===== src/rtl/instruction_fetch_buffer.sv =====
// ---------------------------------------------------------------------------
// instruction_fetch_buffer
//
// Fetch-side line buffer for the multicycle MIPS. Sits between the program
// counter and InstructionMemory and keeps the most recently read 128-bit line
// (four 32-bit words). A fetch that falls inside the buffered line is answered
// on the next clock edge without touching memory. A fetch outside the line
// drives the line base address to InstructionMemory, waits MEM_LATENCY cycles,
// captures the whole line, and delivers the requested word from it.
//
// Parameters
//   MEM_LATENCY : cycles from mem_address stable to dataline valid (1..15)
//   ADDR_WIDTH  : PC / memory address width
//
// Ports
//   clock       in   system clock, rising-edge
//   reset       in   asynchronous, active-high reset
//   pc          in   fetch byte address (bits [1:0] ignored)
//   fetch_req   in   one-cycle fetch request, sampled only while busy=0
//   flush       in   drops the buffered line and aborts an outstanding miss
//   mem_address out  line base address to InstructionMemory
//   dataline    in   128-bit line from InstructionMemory, word k at [32k+31:32k]
//   instruction out  last delivered instruction (held between deliveries)
//   inst_valid  out  one-cycle pulse when instruction is updated
//   busy        out  high while a miss is outstanding
//   hit         out  one-cycle pulse with inst_valid for a buffer hit
// ---------------------------------------------------------------------------
module instruction_fetch_buffer #(
  parameter int unsigned MEM_LATENCY = 1,
  parameter int unsigned ADDR_WIDTH  = 32
) (
  input  logic                  clock,
  input  logic                  reset,
  input  logic [ADDR_WIDTH-1:0] pc,
  input  logic                  fetch_req,
  input  logic                  flush,
  output logic [ADDR_WIDTH-1:0] mem_address,
  input  logic [127:0]          dataline,
  output logic [31:0]           instruction,
  output logic                  inst_valid,
  output logic                  busy,
  output logic                  hit
);

  localparam int unsigned TAG_WIDTH = ADDR_WIDTH - 4;

  // Counter preload: the counter reaches zero MEM_LATENCY-1 edges after the
  // request edge, and the line is captured on the edge after that.
  localparam logic [3:0] LATENCY_PRELOAD = 4'(MEM_LATENCY - 1);

  typedef enum logic {
    ST_IDLE,
    ST_WAIT
  } state_t;

  state_t                 state;
  logic [3:0]             counter;
  logic [ADDR_WIDTH-1:2]  req_addr;    // word address of the pending miss
  logic [TAG_WIDTH-1:0]   tag;
  logic [127:0]           line_buf;
  logic                   line_valid;

  logic [TAG_WIDTH-1:0]   pc_tag;
  logic                   lookup_hit;

  // The byte offset within a word never affects the fetch.
  logic                   unused_pc_bits;
  assign unused_pc_bits = ^pc[1:0];

  assign pc_tag     = pc[ADDR_WIDTH-1:4];
  assign lookup_hit = line_valid && (tag == pc_tag);

  // Select 32-bit word idx from a 128-bit line.
  function automatic logic [31:0] word_sel(input logic [127:0] line,
                                           input logic [1:0]   idx);
    return line[{idx, 5'b00000} +: 32];
  endfunction

  // NOTE: every register here is state, so all assignments are non-blocking;
  // mixing in blocking assignments would make later statements see the new
  // values within the same edge and break the one-edge timing of each path.
  always_ff @(posedge clock or posedge reset) begin
    if (reset) begin
      state       <= ST_IDLE;
      counter     <= '0;
      req_addr    <= '0;
      tag         <= '0;
      // NOTE: the line storage is cleared on reset as well, so a freshly
      // reset buffer holds a defined all-zero line rather than whatever
      // the flops powered up with; line_valid alone guards its use.
      line_buf    <= '0;
      line_valid  <= 1'b0;
      mem_address <= '0;
      instruction <= '0;
      inst_valid  <= 1'b0;
      busy        <= 1'b0;
      hit         <= 1'b0;
    end else begin
      // Delivery strobes are single-cycle pulses.
      inst_valid <= 1'b0;
      hit        <= 1'b0;

      case (state)
        ST_IDLE: begin
          if (flush) begin
            // Flush wins over a simultaneous fetch; the request is dropped.
            line_valid <= 1'b0;
          end else if (fetch_req) begin
            if (lookup_hit) begin
              instruction <= word_sel(line_buf, pc[3:2]);
              inst_valid  <= 1'b1;
              hit         <= 1'b1;
            end else begin
              req_addr    <= pc[ADDR_WIDTH-1:2];
              mem_address <= {pc_tag, 4'b0000};
              counter     <= LATENCY_PRELOAD;
              busy        <= 1'b1;
              state       <= ST_WAIT;
            end
          end
        end

        ST_WAIT: begin
          if (flush) begin
            // Abort the miss; mem_address keeps its last value.
            state      <= ST_IDLE;
            busy       <= 1'b0;
            line_valid <= 1'b0;
            counter    <= '0;
          end else if (counter == 4'd0) begin
            line_buf    <= dataline;
            tag         <= req_addr[ADDR_WIDTH-1:4];
            line_valid  <= 1'b1;
            instruction <= word_sel(dataline, req_addr[3:2]);
            inst_valid  <= 1'b1;
            busy        <= 1'b0;
            state       <= ST_IDLE;
          end else begin
            counter <= counter - 4'd1;
          end
        end

        default: state <= ST_IDLE;
      endcase
    end
  end

endmodule


===== config.mk =====
export PLATFORM = ihp-sg13g2
export DESIGN_NAME = instruction_fetch_buffer
export DESIGN_NICKNAME = d
export VERILOG_FILES = /design/src/rtl/instruction_fetch_buffer.sv
export SDC_FILE = /design/constraint.sdc
export NUM_CORES = 1
export LEC_CHECK = 0
export ABC_AREA = 0
export ABC_CLOCK_PERIOD_IN_PS = 4900
export BUFFER_PORTS_ARGS = -buffer_cell sg13g2_buf_2
export CAP_MARGIN = 20
export CORE_MARGIN = 18
export CORE_UTILIZATION = 50
export CTS_CLUSTER_DIAMETER = 80
export DETAILED_ROUTE_END_ITERATION = 8
export PLACE_DENSITY_LB_ADDON = 0.15
export SKIP_LAST_GASP = 1
export SLEW_MARGIN = 15
export SYNTH_ARGS = -nofsm -noshare
export SYNTH_HDL_FRONTEND = slang
export SYNTH_SLANG_ARGS = --single-unit

===== constraint.sdc =====
create_clock -name clock -period 4.9 [get_ports clock]
set_clock_uncertainty 0.15 [all_clocks]
set_input_delay 0.735 -clock clock [delete_from_list [all_inputs] [get_ports clock]]
set_output_delay 0.735 -clock clock [all_outputs]
set_load 0.02 [all_outputs]

; After elaboration in Yosys (flattened, before gate mapping)
; Cells that the tools add are included.
[word_totals]
output_inout_bits = 67
reg_bits = 255
[op_classes]
n_addsub = 1
reduce_logical = 8
n_bitwise = 3
n_eq_ne = 10
muxes = 35
shifts = 2
[op_table]
columns = cell, count
row1 = $shiftx A128 B8 Y32, 2
row2 = $mux W32, 5
row3 = $pmux W32 S2, 1
row4 = $eq A28 B28 Y1, 1
row5 = $mux W4, 5
row6 = $mux W1, 19
row7 = $ne A2 B2 Y1 const B, 6
row8 = $reduce_and A4 Y1, 3
row9 = $pmux W1 S2, 4
row10 = $pmux W4 S2, 1
row11 = $reduce_and A5 Y1, 1
row12 = $logic_not A4 Y1, 1
row13 = $sub A4 B1 Y4 const B, 1
row14 = $ne A3 B2 Y1 const B, 1
row15 = $ne A3 B3 Y1 const B, 1
row16 = $not A1 Y1, 3
row17 = $reduce_and A3 Y1, 1
row18 = $ne A2 B1 Y1 const B, 1
row19 = $reduce_and A2 Y1, 1
row20 = $logic_and A1 B1 Y1, 1

; Logic depth before layout (Yosys ltp)
; Gate-level depths: netlist of the first run.
[depth]
word_depth = 6
ltp_mapped = 9
depth_no_buf = 6

; Worst setup path before layout of the first run
; Ideal clock, no wire load.
[synth_path]
kind = input to register
start = input pc[2]
end = register instruction[16]
t_arrival_ns = 1.726
setup_slack_ns = 2.902
cell_stages = 5
setup_time_ns = 0.122
required_ns = 4.628
path_cell_list = buf_2 > buf_1 > mux4_1 > mux2_1 > mux2_1
[synth_via]
elab_chain_len = 5
[synth_lines]
columns = element, line
row1 = from (decl), 34  ; input logic [ADDR_WIDTH-1:0] pc,
row2 = $shiftx A128 B8 Y32, 76  ; return line[{idx, 5'b00000} +: 32];
row3 = $mux W32, 109  ; if (lookup_hit) begin
row4 = $mux W32, 108  ; end else if (fetch_req) begin
row5 = $mux W32, 105  ; if (flush) begin
row6 = $pmux W32 S2, 103  ; case (state)
row7 = to (signal assigned), 110  ; instruction <= word_sel(line_buf, pc[3:2]);
row8 = to (signal assigned), 134  ; instruction <= word_sel(dataline, req_addr[3:2]);
row9 = to (decl), 39  ; output logic [31:0] instruction,
; Every way passes these cells. The select of a mux whose other input is x is not followed.
; A chain may end at the register's enable or synchronous reset.

; Final worst setup path of the first run
[layout_path]
start = input pc[10]
end = register instruction[1]
[layout_via]
elab_chain_len = 4
[layout_lines]
columns = element, line
row1 = $eq A28 B28 Y1, 71  ; assign lookup_hit = line_valid && (tag == pc_tag);
row2 = $logic_and A1 B1 Y1, 71
row3 = $ne A2 B2 Y1 (no source line), n/a
row4 = $reduce_and A5 Y1 (no source line), n/a
; Every way passes these cells.

==> results of run 1 <==
[state kept, by name, indices dropped and copies added (netlist names)]
signal	count
hit	1
busy	1
line_valid	1
line_buf	128
instruction	32
state	1
counter	4
req_addr	30
tag	28
inst_valid	1
[per-layer routing]
metal / vias to the layer above / wire, um / GRT usage
Metal1: 3474 / - / -
Metal2: 3193 / 21000 / 0.220
Metal3: 61 / 17500 / 0.149
Metal4: 0 / 249 / 0
Metal5: - / 0 / 0
[path summary, 6_finish.rpt]
kind / start / endpoint / slack, ns
worst max-delay path: pc[10] / instruction[1]$_DFFE_PP0P_ / 2.21
worst min-delay path: busy$_DFFE_PP0P_ / busy$_DFFE_PP0P_ / 0.15
worst max register to register: tag[6]$_DFFE_PP0P_ / instruction[1]$_DFFE_PP0P_ / 2.52
worst min register to register: busy$_DFFE_PP0P_ / busy$_DFFE_PP0P_ / 0.15
max in group asynchronous: reset / line_buf[58]$_DFFE_PP0P_ / 2.68
min in group asynchronous: reset / line_buf[48]$_DFFE_PP0P_ / 0.54
[critical path, cell delays in order]
cell	delay [ns]
buf_2	0.06
xnor2_1	0.09
nand4_1	0.30
nor3_2	0.15
nand4_1	0.17
a22oi_1	0.43
buf_2	0.27
buf_1	0.27
mux2_2	0.23
[logic make-up after synthesis]
logic type / Yosys count
other cells: 1
buf+inv: 83
xor+xnor: 15
simple gates: 73
flops: 227
compound gates: 13
mux: 314
[power breakdown]
| part | switching (mW) | internal, mW |
|---|---|---|
| logic | 0.427 | 0.653 |
| registers | 0.215 | 3.22 |
| clock network | 0.548 | 1.11 |
[per-stage QoR]
| step | util | std cells | area [sq um] | worst slack, ns | power (mW) |
|---|---|---|---|---|---|
| 2_1_floorplan | - | 729 | 20000 | 1.86 | 4.19 |
| 3_3_place_gp | 0.558 | 967 | 21900 | 1.88 | 4.50 |
| 3_5_place_dp | 0.558 | 967 | 21900 | 1.87 | 4.54 |
| 4_1_cts | 0.602 | 1009 | 23600 | 2.18 | 6.21 |
| 5_1_grt | 0.602 | 1009 | 23600 | 2.02 | 6.38 |
| 6_report | 0.602 | 1009 | 23600 | 2.21 | 6.18 |
[area by class of cell]
class | count | area [sq um] | area share
tie cells | 4 | 29.0 | 0.00123
clock buffers | 42 | 1710 | 0.0723
flip-flops and latches | 227 | 11100 | 0.471
multi-input cells | 415 | 8040 | 0.340
inverters | 5 | 29.0 | 0.00123
repair buffers | 316 | 2700 | 0.114
[cell usage in the layout (no fill, tap or decap), drive strengths merged, types with 4 or more instances in the layout]
cell and n:
nand2 7, nand2b 28, nand3 5, o21ai 8, dfrbpq 227, nor2 7, mux2 250, xnor2 12
inv 5, mux4 64, tielo 4, buf 358, nand4 13
==> out/results.txt, run 1 <==
status: finished clean
Routed WL: 38800 um
post-synthesis compound-gate area fraction: 0.00644
pwr dens: 262 nW/um^2
post-CTS sizing: 0
Max Slew Vio Count: 0
First DRT Iteration DRCs: 248
WHS: 0.154 ns
initial antenna violation count: 0
Yosys top cell by area: dfrbpq_1
Die Span X: 236 um
FILL cells: 1854
Overall Global Routing Usage: 0.0903
Inserted Clock Buffers: 38
Final min period: 2.69 ns
TritonCTS clock tree: done
GRT overflow: 0
Yosys top cell area share: 0.556
Clock Root Buffer: buf_8
Post-layout nets: 1171
antenna viol nets, final: 0
Worst VDD drop: 1890 uV
area delta synth->final: 18.2%
leakage power: 1170 nW
crit path max fanout: 8
vias in the first global route: 7727
R2R depth: 8
most common library cells after synthesis: mux2_1, dfrbpq_1, mux4_1
most frequent cell after synthesis: mux2_1
Initial Util: 0.509
setup TNS: 0 ns
final setup fails: 0
largest family of logic cells by synthesized area: multiplexers
worst skew pair latency: 0.29 ns
multiplexer area fraction after synthesis: 0.349
ranking of synthesized cells by area: dfrbpq_1, mux2_1, mux4_1, buf_1, nand2b_1
RSZ-0062 raised after global routing: no
simple-gate share of the synthesized area: 0.0354
Post-route DRC: 0
yosys warns: 1
hold-fix buffers at CTS: 0
layout cell share with drive strength beyond 1: 0.274
HPWL after detailed placement: 30500 um
setup bufs post-CTS: 0
Slew @ Worst Pin: 0.495 ns
first-pass GRT wire length: 58100 um
DIE AREA: 55700 sq um
max cap viols: 0
largest net degree at the start of global routing: 9
via count: 6728
crit path DAT: 2.71 ns
critical path data required time: 4.92 ns
CP Capture Type: flop
num ports: 231
row count: 52
drt first pass iters: 4
CTS H-tree depth: 3
Setup CP Type: primary input to flop
Final Cycle Share: 0.549
Worst-path clk slew: 0.02 ns
Via density: 6.67
drt wl/cell: 38.4 um
Core ar.: 39200 sq um
port buffer count: 224
hold path cells: 2
TAP cells: 0
Synth Flop Type: dfrbpq_1
CTS Sinks: 227
Placer Congestion: 0.540
max-fanout violation count: 0
number of library cell types mapped by synthesis: 32
Slew HR: 0.803
Max clock buf depth: 3
Startpoint Class: primary input
syn_area_per_cell: 27.5 sq um
Hold WC Path Type: flop to flop
Cell Area, Synth: 20000 sq um
diode count: 0
Post-Syn Instances: 726
Final Hold Vio Count: 0
xor-xnor portion of the synthesized cell area: 0.0109
Max Freq: 0.372 GHz
Yosys reg bits: 227
Die Ht: 236 um
share of the yosys chip area belonging to registers: 0.556
No activity file was read; power rests on OpenSTA's default activity.
==> inputs of run 2 (changes only) <==
Settings changed: ABC_CLOCK_PERIOD_IN_PS 4900 to 2400.
Clock period 4.9 ns to 2.4 ns, I/O delays scaled along.
==> run 2 against run 1 <==
Count of clock-buffer cells in the layout did not move. Setup slack got worse by 1.8 ns. Via count up 1.8%. Wire length rose by 1.8%. Sequential power increased by 100%. Non-clock buffer count is 16 higher. Critical path depth shrank 1. Global-route usage increased by 0.19 points. Utilization grew 0.42 points. Design area is 0.70% higher. Flip-flop and latch count is the same. Clock power increased by 100%. Largest power group unchanged.
==> out/results.txt, run 2 (same netlist as run 1, synthesis figures left out) <==
num ports: 231 (unchanged)
Switching Power: 2.43 mW (+100%)
diode count: 0 (unchanged)
Via density: 6.68 (+0.19%)
r2r startpoint: tag[17]$_DFFE_PP0P_
pwr dens: 531 nW/um^2 (+100%)
CP Capture Type: flop
critical path data required time: 2.42 ns (-2.50 ns)
TritonCTS clock tree: done
Die Span X: 236 um (unchanged)
max-fanout violation count: 0 (unchanged)
Slew HR: 0.819 (+0.0167)
HPWL after detailed placement: 31400 um (+2.8%)
First DRT Iteration DRCs: 268 (+8.1%)
drt wl/cell: 38.5 um (+0.16%)
Die Ht: 236 um (unchanged)
Hold WC Path Type: primary input to flop
post-layout util: 0.606 (+0.00421)
DP Area: 22100 sq um (+0.75%)
Post-route DRC: 0 (unchanged)
layout cell share with drive strength beyond 1: 0.280 (+0.00646)
Final Hold Vio Count: 0 (unchanged)
Biggest register: line_buf
TAP cells: 0 (unchanged)
Placer Congestion: 0.538 (-0.39%)
Post-layout nets: 1187 (+1.4%)
final setup fails: 0 (unchanged)
most frequent cells in the layout: mux2_1, buf_2, dfrbpq_1
post-CTS sizing: 0 (unchanged)
first-pass GRT wire length: 59300 um (+2.2%)
setup TNS: 0 ns (unchanged)
max cap viols: 0 (unchanged)
setup slack after layout: 0.398 ns (-1.81 ns)
Comb pwr share: 0.175 (about the same)
number of flip-flops in the largest register: 128 (unchanged)
vias in the first global route: 7881 (+2.0%)
Max Freq: 0.499 GHz
Overall Global Routing Usage: 0.0922 (+0.00191)
worst skew pair latency: 0.29 ns (about the same)
CTS Sinks: 227 (unchanged)
port buffer count: 224 (unchanged)
DIE AREA: 55700 sq um (unchanged)
final total power: 12.6 mW (+100%)
Inserted Clock Buffers: 38 (unchanged)
CTS H-tree depth: 3 (unchanged)
crit path DAT: 2.02 ns (-0.69 ns)
Slew @ Worst Pin: 0.453 ns (-0.0419 ns)
Clk pwr share: 0.268 (about the same)
leading registers by flop count: line_buf: 128 flops, instruction: 32 flops, req_addr: 30 flops
commonest non-fill, non-tap cell in the layout: mux2_1
setup slack, reg-to-reg: 0.40 ns (-2.12 ns)
area delta synth->final: 19.0%
R2R depth: 8 (unchanged)
Sequential Power Share: 0.557 (about the same)
via count: 6848 (+1.8%)
Initial Util: 0.509 (unchanged)
Worst Setup EP: instruction[14]$_DFFE_PP0P_
Max clock buf depth: 3 (unchanged)
Core ar.: 39200 sq um (unchanged)
setup bufs post-CTS: 0 (unchanged)
Routed WL: 39500 um (+1.8%)
largest net degree at the start of global routing: 9 (unchanged)
dpl ws: 0.0998 ns (-1.77 ns)
hold-fix buffers at CTS: 0 (unchanged)
antenna viol nets, final: 0 (unchanged)
Clock Root Buffer: buf_8
row count: 52 (unchanged)
status: finished clean
Worst VDD drop: 4940 uV (+160%)
Final min period: 2.00 ns
final instance area: 23800 sq um (+0.70%)
Power Internal: 10.2 mW (+100%)
Final Cycle Share: 0.834
worst reg2reg endpoint: instruction[14]$_DFFE_PP0P_
FILL cells: 1823 (-1.7%)
Max Slew Vio Count: 0 (unchanged)
Worst-path clk slew: 0.03 ns (about the same)
initial antenna violation count: 0 (unchanged)
RSZ-0062 raised after global routing: no
drt first pass iters: 4 (unchanged)
leakage power: 1170 nW (-0.44%)
Setup CP Type: flop to flop
crit path max fanout: 8 (unchanged)
Sw Share: 0.193 (about the same)
Startpoint Class: flop
Worst setup startpoint: tag[17]$_DFFE_PP0P_
GRT overflow: 0 (unchanged)
-- run 2: metal layers --
| metal | global-route usage | vias up | wire length (um) |
|---|---|---|---|
| Metal1 | - | 3513 | - |
| Metal2 | 0.226 | 3267 | 21400 |
| Metal3 | 0.150 | 68 | 17700 |
| Metal4 | 0.000626 | 0 | 362 |
| Metal5 | 0 | - | 0 |
-- run 2: per-stage QoR --
| step | hold slack (ns) | std cells |
|---|---|---|
| 2_1_floorplan | 0.129 | 729 |
| 3_3_place_gp | 0.148 | 983 |
| 3_5_place_dp | 0.145 | 983 |
| 4_1_cts | 0.0973 | 1025 |
| 5_1_grt | 0.0864 | 1025 |
| 6_report | 0.120 | 1025 |
-- run 2: area by class of cell --
cell class                      count  area (sq um)  share of cell area
Sequential cell                   227         11100               0.467
Multi-Input combinational cell    415          8040               0.338
Timing Repair Buffer              332          2860               0.120
Clock buffer                       42          1710              0.0718
Inverter                            5          32.7             0.00137
Tie cell                            4          29.0             0.00122
-- run 2: critical path, stage by stage, from the launching register on --
cell	delay, ns
dfrbpq_1	0.19
xnor2_1	0.10
nand4_1	0.28
nor3_2	0.14
nand4_1	0.17
a22oi_1	0.23
buf_2	0.23
buf_2	0.20
mux2_1	0.20
-- run 2: power by group through the flow --
stage	Sequential, mW	Clock (mW)	Combinational [mW]
5_1_grt	7.13	3.55	2.37
6_report	7.02	3.39	2.21
2_1_floorplan	7.05	0	1.49
3_5_place_dp	7.07	0	2.22
4_1_cts	7.04	3.42	2.23
3_3_place_gp	7.02	0	2.18
-- run 2: how the worst min path moves through the flow --
stage	start	to	cells past startpoint
after CTS	flush	line_valid$_DFFE_PP0P_	2
final	flush	line_valid$_DFFE_PP0P_	2
after detailed placement	busy$_DFFE_PP0P_	busy$_DFFE_PP0P_	2
after global routing	dataline[40]	line_buf[40]$_DFFE_PP0P_	2
after global placement	busy$_DFFE_PP0P_	busy$_DFFE_PP0P_	2
after floorplan	line_valid$_DFFE_PP0P_	line_valid$_DFFE_PP0P_	2
==> inputs of run 3 (changes only) <==
Settings changed: ABC_CLOCK_PERIOD_IN_PS 2400 to 1800.
Clock period 2.4 ns to 1.8 ns, I/O delays scaled along.
==> run 3 against run 2 <==
Global-route usage grew 0.18 points. Non-clock buffer count up 31. Clock power increased by 32%. Design area up 1.9%. Largest power group unchanged. Via count is 1.1% higher. First-iteration DRC count unchanged. Die area is the same. Critical path depth increased by 7. Sequential power rose by 34%. Highest routed layer unchanged.
==> out/results.txt, run 3 (same netlist as run 1, synthesis figures left out) <==
Slew @ Worst Pin: 0.299 ns (-0.154 ns)
initial antenna violation count: 0 (unchanged)
TAP cells: 0 (unchanged)
Startpoint Class: flop
drt first pass iters: 4 (unchanged)
leakage power: 1150 nW (-1.3%)
critical path data required time: 1.82 ns (-0.60 ns)
port buffer count: 224 (unchanged)
TritonCTS clock tree: done
final instance area: 24200 sq um (+1.9%)
Clock Root Buffer: buf_8
Slew HR: 0.881 (+0.0616)
drt wl/cell: 37.6 um (-2.3%)
Via density: 6.55 (-1.9%)
Post-layout nets: 1218 (+2.6%)
status: finished clean
Max clock buf depth: 3 (unchanged)
setup slack, reg-to-reg: 0.02 ns (-0.38 ns)
Metal2 wire length: 21400 um (+0.12%)
Sequential Power Share: 0.557 (about the same)
Routed WL: 39800 um (+0.73%)
Final Cycle Share: 0.991 (+0.156)
hold path cells: 2 (unchanged)
Worst-path clk slew: 0.03 ns (about the same)
Inserted Clock Buffers: 38 (unchanged)
Placer Congestion: 0.549 (+2.0%)
diode count: 0 (unchanged)
slowest stage cell, crit path: dfrbpq_2
leading registers by flop count: line_buf: 128 flops, instruction: 32 flops, req_addr: 30 flops
HPWL after detailed placement: 31600 um (+0.64%)
Die Ht: 236 um (unchanged)
R2R depth: 15 (+7)
vias in the first global route: 8049 (+2.1%)
largest net degree at the start of global routing: 9 (unchanged)
Sw Share: 0.193 (+0.000724)
Hold WC Path Type: primary input to flop
Max Slew Vio Count: 0 (unchanged)
hold-fix buffers at CTS: 0 (unchanged)
WHS: 0.0338 ns (-0.0863 ns)
Comb pwr share: 0.178 (+0.003)
via count: 6926 (+1.1%)
CTS Sinks: 227 (unchanged)
Critical Path Most Common Cell: buf_1
worst skew pair latency: 0.29 ns (about the same)
GRT overflow: 0 (unchanged)
number of flip-flops in the largest register: 128 (unchanged)
final setup fails: 0 (unchanged)
row count: 52 (unchanged)
num ports: 231 (unchanged)
max-fanout violation count: 0 (unchanged)
Biggest register: line_buf
First DRT Iteration DRCs: 268 (unchanged)
DP Area: 22300 sq um (+1.0%)
Die Span X: 236 um (unchanged)
pwr dens: 695 nW/um^2 (+31%)
max cap viols: 0 (unchanged)
Initial Util: 0.509 (unchanged)
Cell Chain, Critical Path: xnor2_1 > nand4_1 > buf_4 > nor3_2 > nand4_1 > buf_2 > buf_1 > buf_1 > buf_1 > buf_1 > buf_1 > buf_1 > buf_1 > buf_1 > nor2_2
most frequent cells in the layout: mux2_1, buf_2, dfrbpq_1
FILL cells: 1790 (-1.8%)
CP peak stage delay: 0.19 ns (-0.09 ns)
final total power: 16.8 mW (+33%)
Switching Power: 3.26 mW (+34%)
worst reg2reg endpoint: hit$_DFF_PP0_
Final min period: 1.78 ns (-0.219 ns)
DIE AREA: 55700 sq um (unchanged)
CP Capture Type: flop
first-pass GRT wire length: 60700 um (+2.2%)
crit path DAT: 1.80 ns (-0.22 ns)
Post-route DRC: 0 (unchanged)
WL Metal4: 215 um (-41%)
Power Internal: 13.6 mW (+33%)
Core ar.: 39200 sq um (unchanged)
Clk pwr share: 0.265 (-0.003)
RSZ-0062 raised after global routing: yes
crit path max fanout: 2 (-6)
Worst VDD drop: 9450 uV (+91%)
Overall Global Routing Usage: 0.0940 (+0.00179)
Final Hold Vio Count: 0 (unchanged)
r2r startpoint: tag[6]$_DFFE_PP0P_
WL Metal3: 18100 um (+2.3%)
Setup CP Type: flop to flop
antenna viol nets, final: 0 (unchanged)
Worst setup startpoint: tag[6]$_DFFE_PP0P_
Worst Setup EP: hit$_DFF_PP0_
CTS H-tree depth: 3 (unchanged)
commonest non-fill, non-tap cell in the layout: mux2_1
Max Freq: 0.561 GHz (+12%)
area delta synth->final: 21.3%
layout cell share with drive strength beyond 1: 0.297 (+0.0171)
[run 3: cell count changes in the layout (fill, tap and decap cells not counted), sizes merged]
cell and change:
buf +31, inv +1
[run 3: power by group through the flow]
| stage | registers [mW] | clock network, mW | logic, mW |
|---|---|---|---|
| floorplan | 9.40 | 0 | 1.98 |
| global placement | 9.37 | 0 | 2.94 |
| detailed placement | 9.43 | 0 | 2.99 |
| CTS | 9.39 | 4.51 | 3.01 |
| global route | 9.52 | 4.70 | 3.21 |
| finish | 9.38 | 4.47 | 2.99 |
[run 3: how the worst min path moves through the flow]
stage / start / endpoint
2_1_floorplan: line_valid$_DFFE_PP0P_ / line_valid$_DFFE_PP0P_
3_3_place_gp: busy$_DFFE_PP0P_ / busy$_DFFE_PP0P_
3_5_place_dp: busy$_DFFE_PP0P_ / busy$_DFFE_PP0P_
4_1_cts: fetch_req / hit$_DFF_PP0_
5_1_grt: dataline[53] / line_buf[53]$_DFFE_PP0P_
6_report: dataline[53] / line_buf[53]$_DFFE_PP0P_
[run 3: through the flow]
stage / utilization / setup WS (ns) / cells / TNS [ns]
after CTS: 0.614 / -0.00355 / 1055 / -0.0106
after detailed placement: 0.568 / -0.251 / 1000 / -6.77
after global routing: 0.618 / -0.0868 / 1057 / -1.87
final: 0.618 / 0.0167 / 1057 / 0
after floorplan: - / 0.174 / 729 / 0
after global placement: 0.568 / -0.288 / 1000 / -7.65
[run 3: metal layers]
layer	track usage	part of all wire
Metal2	0.228	0.54
Metal3	0.155	0.46
Metal5	0	0
Metal4	0	0.0054
[run 3: worst max-delay path, delay by kind of cell, from the launching register on]
kind,cells,cell delay [ns]
and+or+nand+nor,4,0.46
buffers and inverters,10,0.77
xor gates and xnor gates,1,0.09
DFF,1,0.19
[run 3: area by class of cell]
class	count	area [sq um]	area share
sequential	227	11100	0.459
timing repair buffer	363	3310	0.137
tie	4	29.0	0.00120
clock buffer	42	1690	0.0696
inverter	5	32.7	0.00135
clock inverter	1	7.26	0.000299
multi-input combinational	415	8040	0.332
[run 3: timing repair]
item	CTS	global route
setup buffers	13	4
pin swaps	2	4
gates resized for setup	1	15
setup endpoints to repair	32	68
